$ cat src/rtl/kgprisc_pkg.sv
// rtl/kgprisc_pkg.sv - shared KGPRISC constants, opcode field bounds and fetch state encoding
package kgprisc_pkg;

    localparam int unsigned ADDR_W = 32;
    localparam logic [5:0]  HALT_OP = 6'b111111;

    // Opcode field position inside a 32-bit instruction word
    localparam int unsigned OPC_HI = 31;
    localparam int unsigned OPC_LO = 26;

    typedef enum logic [1:0] {
        IDLE   = 2'd0,
        RUN    = 2'd1,
        DRAIN  = 2'd2,
        HALTED = 2'd3
    } fetch_state_t;

endpackage

$ cat src/rtl/fetch_skid_buf.sv
// rtl/fetch_skid_buf.sv - one-entry instruction/PC holding register with push, pop and flush
module fetch_skid_buf #(
    parameter int unsigned ADDR_W = 32
) (
    input  logic              clock,
    input  logic              reset,
    input  logic              flush,
    input  logic              push,
    input  logic [31:0]       push_data,
    input  logic [ADDR_W-1:0] push_pc,
    input  logic              pop,
    output logic              valid,
    output logic [31:0]       data,
    output logic [ADDR_W-1:0] pc
);

    // Flush beats push beats pop; the sequencer never pushes while the entry is full
    always_ff @(posedge clock or negedge reset) begin
        if (!reset) begin
            valid <= 1'b0;
            data  <= '0;
            pc    <= '0;
        end else if (flush) begin
            valid <= 1'b0;
        end else if (push) begin
            valid <= 1'b1;
            data  <= push_data;
            pc    <= push_pc;
        end else if (pop) begin
            valid <= 1'b0;
        end
    end

endmodule

$ cat src/rtl/fetch_sequencer.sv
// rtl/fetch_sequencer.sv - KGPRISC instruction fetch sequencer (PC, imem requests, decode handshake); option FETCH_SKID_BUF_EN
module fetch_sequencer #(
    parameter int unsigned       ADDR_W   = kgprisc_pkg::ADDR_W,
    parameter logic [ADDR_W-1:0] RESET_PC = '0,
    parameter logic [5:0]        HALT_OP  = kgprisc_pkg::HALT_OP
) (
    input  logic              clock,
    input  logic              reset,
    output logic [ADDR_W-1:0] imem_addr,
    input  logic [31:0]       imem_data,
    input  logic              redirect_valid,
    input  logic [ADDR_W-1:0] redirect_pc,
    output logic              inst_valid,
    input  logic              inst_ready,
    output logic [31:0]       inst_out,
    output logic [ADDR_W-1:0] inst_pc,
    output logic              halted
);

    import kgprisc_pkg::*;

    localparam logic [ADDR_W-1:0] PC_ONE = {{(ADDR_W-1){1'b0}}, 1'b1};

    fetch_state_t      state;
    logic [ADDR_W-1:0] pc;
    logic [ADDR_W-1:0] req_pc_q;
    logic              req_q;

    logic              transfer;
    logic              stalled;
    logic              room;
    logic              issue;
    logic              load_any;
    logic              drop_rsp;
    logic [31:0]       load_data;
    logic [ADDR_W-1:0] load_pc;

    assign imem_addr = pc;
    assign transfer  = inst_valid && inst_ready;
    assign stalled   = inst_valid && !inst_ready;

`ifdef FETCH_SKID_BUF_EN
    logic              skid_valid;
    logic [31:0]       skid_data;
    logic [ADDR_W-1:0] skid_pc;
    logic              skid_push;
    logic              skid_pop;
    logic              skid_flush;

    // A response meeting a stalled output parks in the skid entry; the entry refills the output on the next transfer
    always_comb begin
        skid_flush = redirect_valid && (state != IDLE);
        skid_push  = (state == RUN) && !redirect_valid && req_q && stalled;
        skid_pop   = (state == RUN) && !redirect_valid && skid_valid && transfer;
        drop_rsp   = 1'b0;
        // Only issue when the entry is empty now and will not be filled this cycle, so every response has a home
        room       = !skid_valid && !skid_push;
        load_any   = 1'b0;
        load_data  = imem_data;
        load_pc    = req_pc_q;
        if (skid_pop) begin
            load_any  = 1'b1;
            load_data = skid_data;
            load_pc   = skid_pc;
        end else if ((state == RUN) && req_q && !stalled) begin
            load_any  = 1'b1;
        end
    end

    fetch_skid_buf #(
        .ADDR_W (ADDR_W)
    ) u_skid (
        .clock     (clock),
        .reset     (reset),
        .flush     (skid_flush),
        .push      (skid_push),
        .push_data (imem_data),
        .push_pc   (req_pc_q),
        .pop       (skid_pop),
        .valid     (skid_valid),
        .data      (skid_data),
        .pc        (skid_pc)
    );
`else
    // A response meeting a stalled output is dropped and its address rewound for re-issue
    always_comb begin
        room      = !stalled;
        drop_rsp  = (state == RUN) && req_q && stalled;
        load_any  = (state == RUN) && req_q && !stalled;
        load_data = imem_data;
        load_pc   = req_pc_q;
    end
`endif

    assign issue = (state == RUN) && !redirect_valid && room;

    // FSM, PC sequencing, request tracking and the registered output stage
    always_ff @(posedge clock or negedge reset) begin
        if (!reset) begin
            state      <= IDLE;
            pc         <= RESET_PC;
            req_q      <= 1'b0;
            req_pc_q   <= '0;
            inst_valid <= 1'b0;
            inst_out   <= '0;
            inst_pc    <= '0;
            halted     <= 1'b0;
        end else if (state == IDLE) begin
            state <= RUN;
        end else if (redirect_valid) begin
            // Redirect wins everywhere after IDLE: kill in-flight work and restart at the target
            state      <= RUN;
            halted     <= 1'b0;
            inst_valid <= 1'b0;
            req_q      <= 1'b0;
            pc         <= redirect_pc;
        end else begin
            req_q <= issue;
            if (issue) begin
                req_pc_q <= pc;
                pc       <= pc + PC_ONE;
            end
            if (drop_rsp) begin
                pc <= req_pc_q;
            end
            if (load_any) begin
                inst_valid <= 1'b1;
                inst_out   <= load_data;
                inst_pc    <= load_pc;
                // HALT stops fetch: discard whatever was issued behind it and park the PC just past it
                if (load_data[OPC_HI:OPC_LO] == HALT_OP) begin
                    state <= DRAIN;
                    req_q <= 1'b0;
                    pc    <= load_pc + PC_ONE;
                end
            end else if (transfer) begin
                inst_valid <= 1'b0;
            end
            if ((state == DRAIN) && transfer) begin
                state  <= HALTED;
                halted <= 1'b1;
            end
        end
    end

endmodule
$ cat config.mk
export PLATFORM = ihp-sg13g2
export DESIGN_NAME = fetch_sequencer
export DESIGN_NICKNAME = d
export VERILOG_FILES = /design/src/rtl/kgprisc_pkg.sv /design/src/rtl/fetch_skid_buf.sv /design/src/rtl/fetch_sequencer.sv
export SDC_FILE = /design/constraint.sdc
export NUM_CORES = 1
export LEC_CHECK = 0
export ABC_AREA = 1
export BUFFER_PORTS_ARGS = -buffer_cell sg13g2_buf_4
export CAP_MARGIN = 30
export CORE_ASPECT_RATIO = 0.9
export CORE_UTILIZATION = 50
export CTS_BUF_LIST = sg13g2_buf_16
export DETAILED_ROUTE_END_ITERATION = 8
export GPL_TIMING_DRIVEN = 1
export PLACE_DENSITY = 0.75
export SETUP_SLACK_MARGIN = 0.5
export SLEW_MARGIN = 0
export SYNTH_ARGS = -nofsm -noshare
export SYNTH_HDL_FRONTEND = slang
export SYNTH_SLANG_ARGS = --single-unit
$ cat constraint.sdc
create_clock -name clock -period 5.5 [get_ports clock]
set_clock_uncertainty 0.05 [all_clocks]
set_input_delay 0.275 -clock clock [delete_from_list [all_inputs] [get_ports clock]]
set_output_delay 0.275 -clock clock [all_outputs]
set_load 0.01 [all_outputs]
==> impl_metrics.yaml, run 1 <==
logic_synthesis:
  synth_compound_area_frac: 0.110
  ys_ff_latch: 133
  ys_types: 26
  synth_xor_area_frac: 0.0139
  synth_mux_area_frac: 0.0536
  synth-seq-area-share: 0.520
  synth_cells: 817
  ys_warn_count: 1
  syn_area_per_cell_um2: 15.3
  synthesis.area_um2: 12500
  synth_nets: 885
  synth_comb_area_leader: "simple AND/OR/NAND/NOR gates"
  synthSimpleGateAreaFrac: 0.239
pwr:
  power_uw: 3860
  vdd_drop_max_mv: 3.45
  p_leak_uw: 0.609
  power_density_nw_per_um2: 222
die:
  die_area_um2: 37400
  core_area_um2: 24600
  std_cell_rows: 39
  initial_core_util: 0.510
  io_pins: 166
  n_tap_cell: 0
  die_h_um: 185
  die_w_um: 202
clock_network:
  cts_sinks: 133
  clk_latency_ps: 290
  cts_tree: "done"
  clock_path_buffers: 3
  cts_setup_buffers: 0
  cts_hold_buf: 0
  cts_resized: 0
  htree_levels: 5
  path_clk_slew_ps: 20
  root_buffer: "buf_16"
  cts_made_buffers: 49
sta:
  max_freq_ghz: 0.332
  hold_violations: 0
  slew_headroom: 0.811
  period_minus_slack_ps: 3020
  rsz0062_at_grt: "false"
  fin_crit_sh: 0.548
  tns_ps: 0
  maxSlewViolCount: 0
  setup_viol: 0
  worstMarginPinSlew_ps: 475
  drv_fanout: 1
final_layout:
  final_common_cell: "nand2_1"
  multi_input_area_um2: 5210
  drive_above_1_share: 0.226
  nNetsFinal: 1129
  syn2layout_area_growth_pct: 38.6
  final_cell_mix: "189 x nand2_1, 165 x buf_4, 133 x dfrbpq_1"
  regArea_um2: 6520
  fillerInstances: 1124
  antenna_cells: 0
setup_path:
  timing_worst_setup_path_type: "flip-flop to flip-flop"
  crit_path_start_kind: "flip-flop"
  cp.arrival_ps: 3120
  crit_top_cell: "nor3_2"
  max_stage_delay_ps: 390
  cp-end-kind: "flip-flop"
  crit_required_ps: 5610
  path_cells: "inv_1, nor3_2, nand4_1, nor3_2, nand4_1, nor3_2, nand4_1, nor3_2, nand4_1, nor3_2, nand3_1, nor2_1, nand2_1, nand3_1, nand2_2, nand2_2, nand2_2"
  worstPathMaxFanout: 7
  critPathSlowestCell: "nand4_1"
detailed_routing:
  top_layer: "Metal5"
  wl_per_cell_um: 27.0
  via_per_inst: 5.91
  drtIter0Drc: 244
  wl_metal3_mm: 13.8
  drt-total-wl_mm: 28.7
  wl_metal2_mm: 14.5
  ant_nets: 0
  firstDrtPassIters: 4
  detailroute.via_count: 6287
  drc: 0
  wl_metal4_um: 468
grt:
  antenna_found_initial: 0
  grt_pass1_wl_mm: 45.2
  grt_overflow: 0
  grt_max_degree: 17
  grt_pass1_vias: 6619
  grt_util_all_layers: 0.104
place:
  dp_hpwl_mm: 21.9
  portBuffers: 165
  gp_congestion: 0.558
job:
  drv_cap: 0
outcome:
  violations: "fanout limit"
  status: "complete, but fails checks"
worst_hold_path:
  hp-class: "input port to flip-flop"
[sequential cells by signal, indices dropped and copies added, names as in the netlist]
signal,flops
imem_addr,32
inst_out,32
req_q,1
inst_valid,1
state,2
halted,1
load_pc,32
inst_pc,32
[cells by family (layout without fill, tap and decap cells)]
logic type	Yosys count	after routing
AOI/OAI and AO/OA	146	146
xor gates and xnor gates	12	12
buffers and inverters	130	377
DFF	133	133
muxes	37	37
and+or+nand+nor	359	359
[synth_stat cells, drive strengths merged]
cell type	count	share of area
dfrbpq	133	0.52
a22oi	17	0.015
nand4	10	0.0087
nor4	3	0.0026
a21oi	30	0.023
and2	3	0.0022
and3	2	0.0020
nand2b	3	0.0022
o21ai	96	0.069
a21o	3	0.0030
nand3b	2	0.0020
nor2	33	0.021
nand3	90	0.065
buf	46	0.028
mux2	37	0.054
nand2	199	0.12
nor2b	1	0.00072
inv	84	0.036
xnor2	12	0.014
nor3	13	0.014
[path summary, 6_finish.rpt]
check | from | to | slack [ps] | cells after the start
hold reg to reg | inst_pc[25] | inst_pc[25] | 240 | 2
hold / removal | imem_data[20] | inst_out[20] | 130 | 2
setup / recovery | state[0] | imem_addr[31] | 2480 | 17
setup reg to reg | state[0] | imem_addr[31] | 2480 | 17
max in group asynchronous | reset | inst_out[15] | 4010 | 6
min in group asynchronous | reset | imem_addr[2] | 140 | 1
[critical path: cells and delay by family (launching register included)]
family / cells / cell delay, ps
DFF: 1 / 190
buffers and inverters: 1 / 70
and+or+nand+nor: 16 / 2580
[final cells by class]
class	instances	share of cell area
Sequential cell	133	0.375
Multi-Input combinational cell	554	0.300
Timing Repair Buffer	239	0.169
Clock buffer	49	0.128
Inverter	84	0.0263
Clock inverter	5	0.00157
[stage by stage]
step                std cells  hold WS, ps  worst slack, ps  instance area (um^2)   util
floorplan                 817          218             3080                 12500      -
global placement         1010          230             2620                 15100  0.616
detailed placement       1010          236             2480                 15100  0.616
CTS                      1064         90.7             2530                 17400  0.707
global route             1064         68.2             2140                 17400  0.707
finish                   1064          131             2480                 17400  0.707
[where the power goes]
| group | switching (uW) | internal [uW] |
|---|---|---|
| Clock | 430 | 1290 |
| Combinational | 225 | 266 |
| Sequential | 95.7 | 1550 |
[routing by layer]
layer,vias up,track usage
Metal5,-,0
Metal4,2,0.000733
Metal3,77,0.179
Metal2,2886,0.245
Metal1,3322,-
(Power assumes the default switching activity.)
==> inputs of run 2 (changes only) <==
Settings changed: PLACE_DENSITY 0.75 to 0.78.
Clock period 5.5 ns to 2.65 ns, I/O delays scaled along.
==> run 2 against run 1 <==
The run ends with fanout limit, setup timing unresolved. Utilization rose by 12 points. First-iteration DRC count rose by 120%. Worst hold slack got worse by 120 ps. Global-route usage rose by 1.9 points. Die area did not move. Clock power rose by 110%. Sequential power rose by 110%. Total power rose by 110%. Count of clock-buffer cells in the layout did not move. Highest routed layer unchanged.
==> impl_metrics.yaml, run 2 (same netlist as run 1, synthesis figures left out) <==
outcome:
  status: "complete, but fails checks"
  violations: "fanout limit, setup timing"
place:
  postPlaceCellArea_um2: 15200
  portBuffers: 165
  gp_congestion: 0.550
  dp_hpwl_mm: 22.4
  dpl_worst_slack_ps: 125
clock_network:
  clk_latency_ps: 290
  htree_levels: 5
  cts_made_buffers: 49
  cts_tree: "done"
  cts_sinks: 133
  path_clk_slew_ps: 20
  clock_path_buffers: 3
  root_buffer: "buf_16"
grt:
  antenna_found_initial: 0
  grt_pass1_vias: 7351
  grt_max_degree: 17
  grt_overflow: 0
  grt_util_all_layers: 0.123
  grt_pass1_wl_mm: 52.4
sta:
  period_minus_slack_ps: 2730
  setup_viol: 2
  max_freq_ghz: 0.366
  slew_headroom: 0.807
  drv_fanout: 1
  worstMarginPinSlew_ps: 483
  fin_crit_sh: 1.03
  maxSlewViolCount: 0
  setup_slack_ps: -80.3
  hold_violations: 0
  rsz0062_at_grt: "true"
  tns_ps: -160
job:
  drv_cap: 0
setup_path:
  reg2reg_to: "imem_addr[8]"
  timing_worst_setup_path_type: "flip-flop to flip-flop"
  crit_required_ps: 2760
  cp-end-kind: "flip-flop"
  cp_top_family: "buffers and inverters"
  reg2reg_from: "load_pc[2]"
  critPathSlowestCell: "dfrbpq_2"
  max_stage_delay_ps: 210
  reg2regPathDepth: 31
  crit_buf_inv: 22
  cp.arrival_ps: 2840
  worstPathMaxFanout: 4
  r2r_slack_ps: -80
  startpoint: "load_pc[2]"
  crit_path_start_kind: "flip-flop"
  crit_top_cell: "buf_1"
detailed_routing:
  drt-total-wl_mm: 37.1
  via_per_inst: 6.07
  drtIter0Drc: 544
  detailroute.via_count: 7750
  ant_nets: 0
  firstDrtPassIters: 5
  wl_per_cell_um: 29.1
  drc: 0
final_layout:
  fillerInstances: 797
  regArea_um2: 6520
  final_common_cell: "buf_1"
  final_cell_mix: "167 x buf_1, 165 x buf_4, 153 x nand2_1"
  syn2layout_area_growth_pct: 61.7
  fin_area_um2: 20300
  nNetsFinal: 1340
  multi_input_area_um2: 5380
  drive_above_1_share: 0.282
  antenna_cells: 0
die:
  initial_core_util: 0.510
  die_h_um: 185
  n_tap_cell: 0
  die_area_um2: 37400
  std_cell_rows: 39
  core_area_um2: 24600
  io_pins: 166
  die_w_um: 202
pwr:
  vdd_drop_max_mv: 4.72
  p_sw_uw: 1700
  p_clk_frac: 0.435
  p_seq_frac: 0.416
  power_density_nw_per_um2: 408
  switching_share: 0.205
  p_leak_uw: 0.514
  p_comb_frac: 0.149
  p_int_uw: 6580
worst_hold_path:
  whs_endpoint: "imem_addr[6]"
  min_path_cells: 3
  holdCritStartpoint: "redirect_pc[6]"
  hp-class: "input port to flip-flop"
==> run 2: cell count changes in the layout (fill, tap and decap cells not counted), sizes merged <==
| cell | delta |
|---|---|
| buf | +156 |
| dlygate4sd3 | +55 |
| inv | +1 |
==> run 2: stage by stage <==
step                utilization  instances  total power (uW)  hold WS [ps]
detailed placement        0.619       1020              4470           231
finish                    0.826       1276              8280          9.21
CTS                       0.778       1230              8130         0.513
global route              0.826       1276              8520         -6.91
global placement          0.619       1020              4450           228
floorplan                     -        817              3840           180
==> run 2: worst max-delay path by stage <==
stage	to	slack (ps)	cells past startpoint
6_report	imem_addr[8]	-80	31
3_5_place_dp	imem_addr[31]	130	20
2_1_floorplan	imem_addr[31]	280	20
5_1_grt	imem_addr[8]	-190	31
3_3_place_gp	imem_addr[31]	210	20
4_1_cts	imem_addr[23]	330	19
==> run 2: final cells by class <==
cell class	count	share of cell area
multi-input cells	554	0.265
repair buffers	450	0.278
flip-flops and latches	133	0.322
inverters	84	0.0240
clock buffers	49	0.110
clock inverters	6	0.00161
==> run 2: metal layers <==
layer	vias to the layer above	track usage	wire [um]
Metal2	3572	0.308	17900
Metal4	8	0.0101	3010
Metal3	419	0.191	16200
Metal5	-	0	66
Metal1	3751	-	-
==> run 2: power groups by stage <==
stage	Combinational [uW]	Clock, uW	Sequential, uW
floorplan	400	0	3440
global placement	1020	0	3430
detailed placement	1040	0	3440
CTS	1120	3590	3430
global route	1340	3710	3470
finish	1240	3600	3440
==> run 2: what timing repair did <==
item                                   in CTS  in global routing
gates resized for setup                     9                147
hold buffers                               55                  0
setup endpoints to repair                  15                 63
setup buffers                             100                 46
endpoints found under the hold margin      59                  0
pin swaps                                  26                 50
==> run 2: worst register-to-register path: cells and delay by family, from the launching register on <==
family,cells,stage delay (ps)
AO/OA/AOI/OAI,1,90
buffers and inverters,22,1590
flip-flops,1,210
AND/OR/NAND/NOR,8,660
==> inputs of run 3 (changes only) <==
Settings changed: PLACE_DENSITY 0.78 to 0.75.
Clock period 2.65 ns to 2.7 ns, I/O delays scaled along.
==> run 3 against run 2 <==
The run still ends with fanout limit, setup timing unresolved. Clock power down 2%. Utilization down 0.41 points. Die area unchanged. Combinational power down 4%. Non-clock buffer count up 37. Sequential share of layout area up 0.16 points. Via count up 3.3%. First-iteration DRC count down 2.2%. Global-route usage up 0.87 points. Critical path type unchanged.
==> impl_metrics.yaml, run 3 (same netlist as run 1, synthesis figures left out) <==
sta:
  tns_ps: -587
  setup_viol: 6
  drv_fanout: 1
  fin_crit_sh: 1.07
  rsz0062_at_grt: "true"
  slew_headroom: 0.836
  period_minus_slack_ps: 2890
  setup_slack_ps: -185
  max_freq_ghz: 0.347
  maxSlewViolCount: 0
  worstMarginPinSlew_ps: 410
  worst_hold_slack_ps: 16.4
  hold_violations: 0
job:
  drv_cap: 0
setup_path:
  reg2reg_from: "load_pc[1]"
  crit_top_cell: "buf_1"
  timing_worst_setup_path_type: "flip-flop to flip-flop"
  reg2reg_to: "imem_addr[3]"
  reg2regPathDepth: 34
  worstPathMaxFanout: 2
  cp.arrival_ps: 2990
  r2r_slack_ps: -190
  crit_required_ps: 2810
  crit_path_start_kind: "flip-flop"
  max_stage_delay_ps: 180
  cp-end-kind: "flip-flop"
  critPathSlowestCell: "dfrbpq_2"
pwr:
  power_uw: 8100
  p_leak_uw: 0.507
  power_density_nw_per_um2: 402
  vdd_drop_max_mv: 14.2
die:
  core_area_um2: 24600
  std_cell_rows: 39
  n_tap_cell: 0
  initial_core_util: 0.510
  io_pins: 166
  die_h_um: 185
  die_area_um2: 37400
  die_w_um: 202
clock_network:
  cts_tree: "done"
  clk_latency_ps: 290
  htree_levels: 5
  clock_path_buffers: 3
  cts_sinks: 133
  path_clk_slew_ps: 20
  cts_made_buffers: 49
  root_buffer: "buf_16"
detailed_routing:
  wl_per_cell_um: 29.6
  wl_metal2_mm: 18.8
  drt-total-wl_mm: 38.8
  wl_metal4_mm: 3.84
  wl_metal3_mm: 16.1
  via_per_inst: 6.10
  drtIter0Drc: 532
  detailroute.via_count: 8003
  drc: 0
  firstDrtPassIters: 5
  ant_nets: 0
final_layout:
  syn2layout_area_growth_pct: 60.9
  nNetsFinal: 1377
  fin_area_um2: 20200
  final_common_cell: "buf_1"
  fillerInstances: 835
  final_cell_mix: "196 x buf_1, 178 x nand2_1, 165 x buf_4"
  antenna_cells: 0
  drive_above_1_share: 0.271
worst_hold_path:
  hp-class: "input port to async pin"
place:
  postPlaceCellArea_um2: 15200
  dp_hpwl_mm: 22.5
  gp_congestion: 0.562
  portBuffers: 165
grt:
  grt_pass1_vias: 7706
  grt_max_degree: 17
  antenna_found_initial: 0
  grt_pass1_wl_mm: 56.1
  grt_overflow: 0
  grt_util_all_layers: 0.132
outcome:
  status: "complete, but fails checks"
  violations: "fanout limit, setup timing"
[run 3: cell types whose count changed in the layout (fill, tap and decap cells not counted), sizes merged]
cell         change
buf             +42
inv              -1
dlygate4sd3      -5
[run 3: repair_timing]
| item | in CTS | in global routing |
|---|---|---|
| setup buffers | 165 | 23 |
| cloned | 0 | 0 |
| hold buffers | 50 | 0 |
| hold endpoints to repair | 50 | 0 |
| endpoints found under the setup margin | 14 | 29 |
| pin swaps | 33 | 43 |
| gates resized for setup | 21 | 104 |
[run 3: routing by layer]
metal,track usage,up-vias,part of all wire
Metal5,0,-,0.0013
Metal3,0.195,479,0.42
Metal4,0.0155,10,0.099
Metal1,-,3828,-
Metal2,0.337,3686,0.48
[run 3: layout make-up]
| cell class | count | area [um^2] | share of cell area |
|---|---|---|---|
| clock buffers | 49 | 2220 | 0.110 |
| clock inverters | 5 | 27.2 | 0.00135 |
| inverters | 84 | 488 | 0.0242 |
| multi-input cells | 554 | 5330 | 0.264 |
| flip-flops and latches | 133 | 6520 | 0.323 |
| repair buffers | 487 | 5580 | 0.277 |
[run 3: worst max path at each step]
stage | startpoint | slack (ps) | to | cells past startpoint
after global routing | load_pc[0] | -290 | imem_addr[7] | 33
after CTS | load_pc[0] | 330 | imem_addr[7] | 33
final | load_pc[1] | -190 | imem_addr[3] | 34
after detailed placement | load_pc[2] | 110 | imem_addr[28] | 20
after global placement | load_pc[0] | 210 | imem_addr[31] | 20
after floorplan | load_pc[1] | 330 | imem_addr[31] | 20
[run 3: worst max-delay path, delay by kind of cell, from the launching register on]
kind                   cells  cell delay (ps)
flip-flops                 1              180
AO/OA/AOI/OAI              1              160
buffers and inverters     28             1960
AND/OR/NAND/NOR            5              400
[run 3: report_power, final]
part / internal [uW] / total [uW] / switching [uW]
clock network: 2630 / 3530 / 902
logic: 633 / 1190 / 558
registers: 3160 / 3380 / 216
total: 6420 / 8100 / 1680
[run 3: stage by stage]
stage | setup slack, ps | util | instances
floorplan | 329 | - | 817
global placement | 212 | 0.619 | 1020
detailed placement | 109 | 0.619 | 1020
CTS | 325 | 0.797 | 1289
global route | -290 | 0.822 | 1312
finish | -185 | 0.822 | 1312
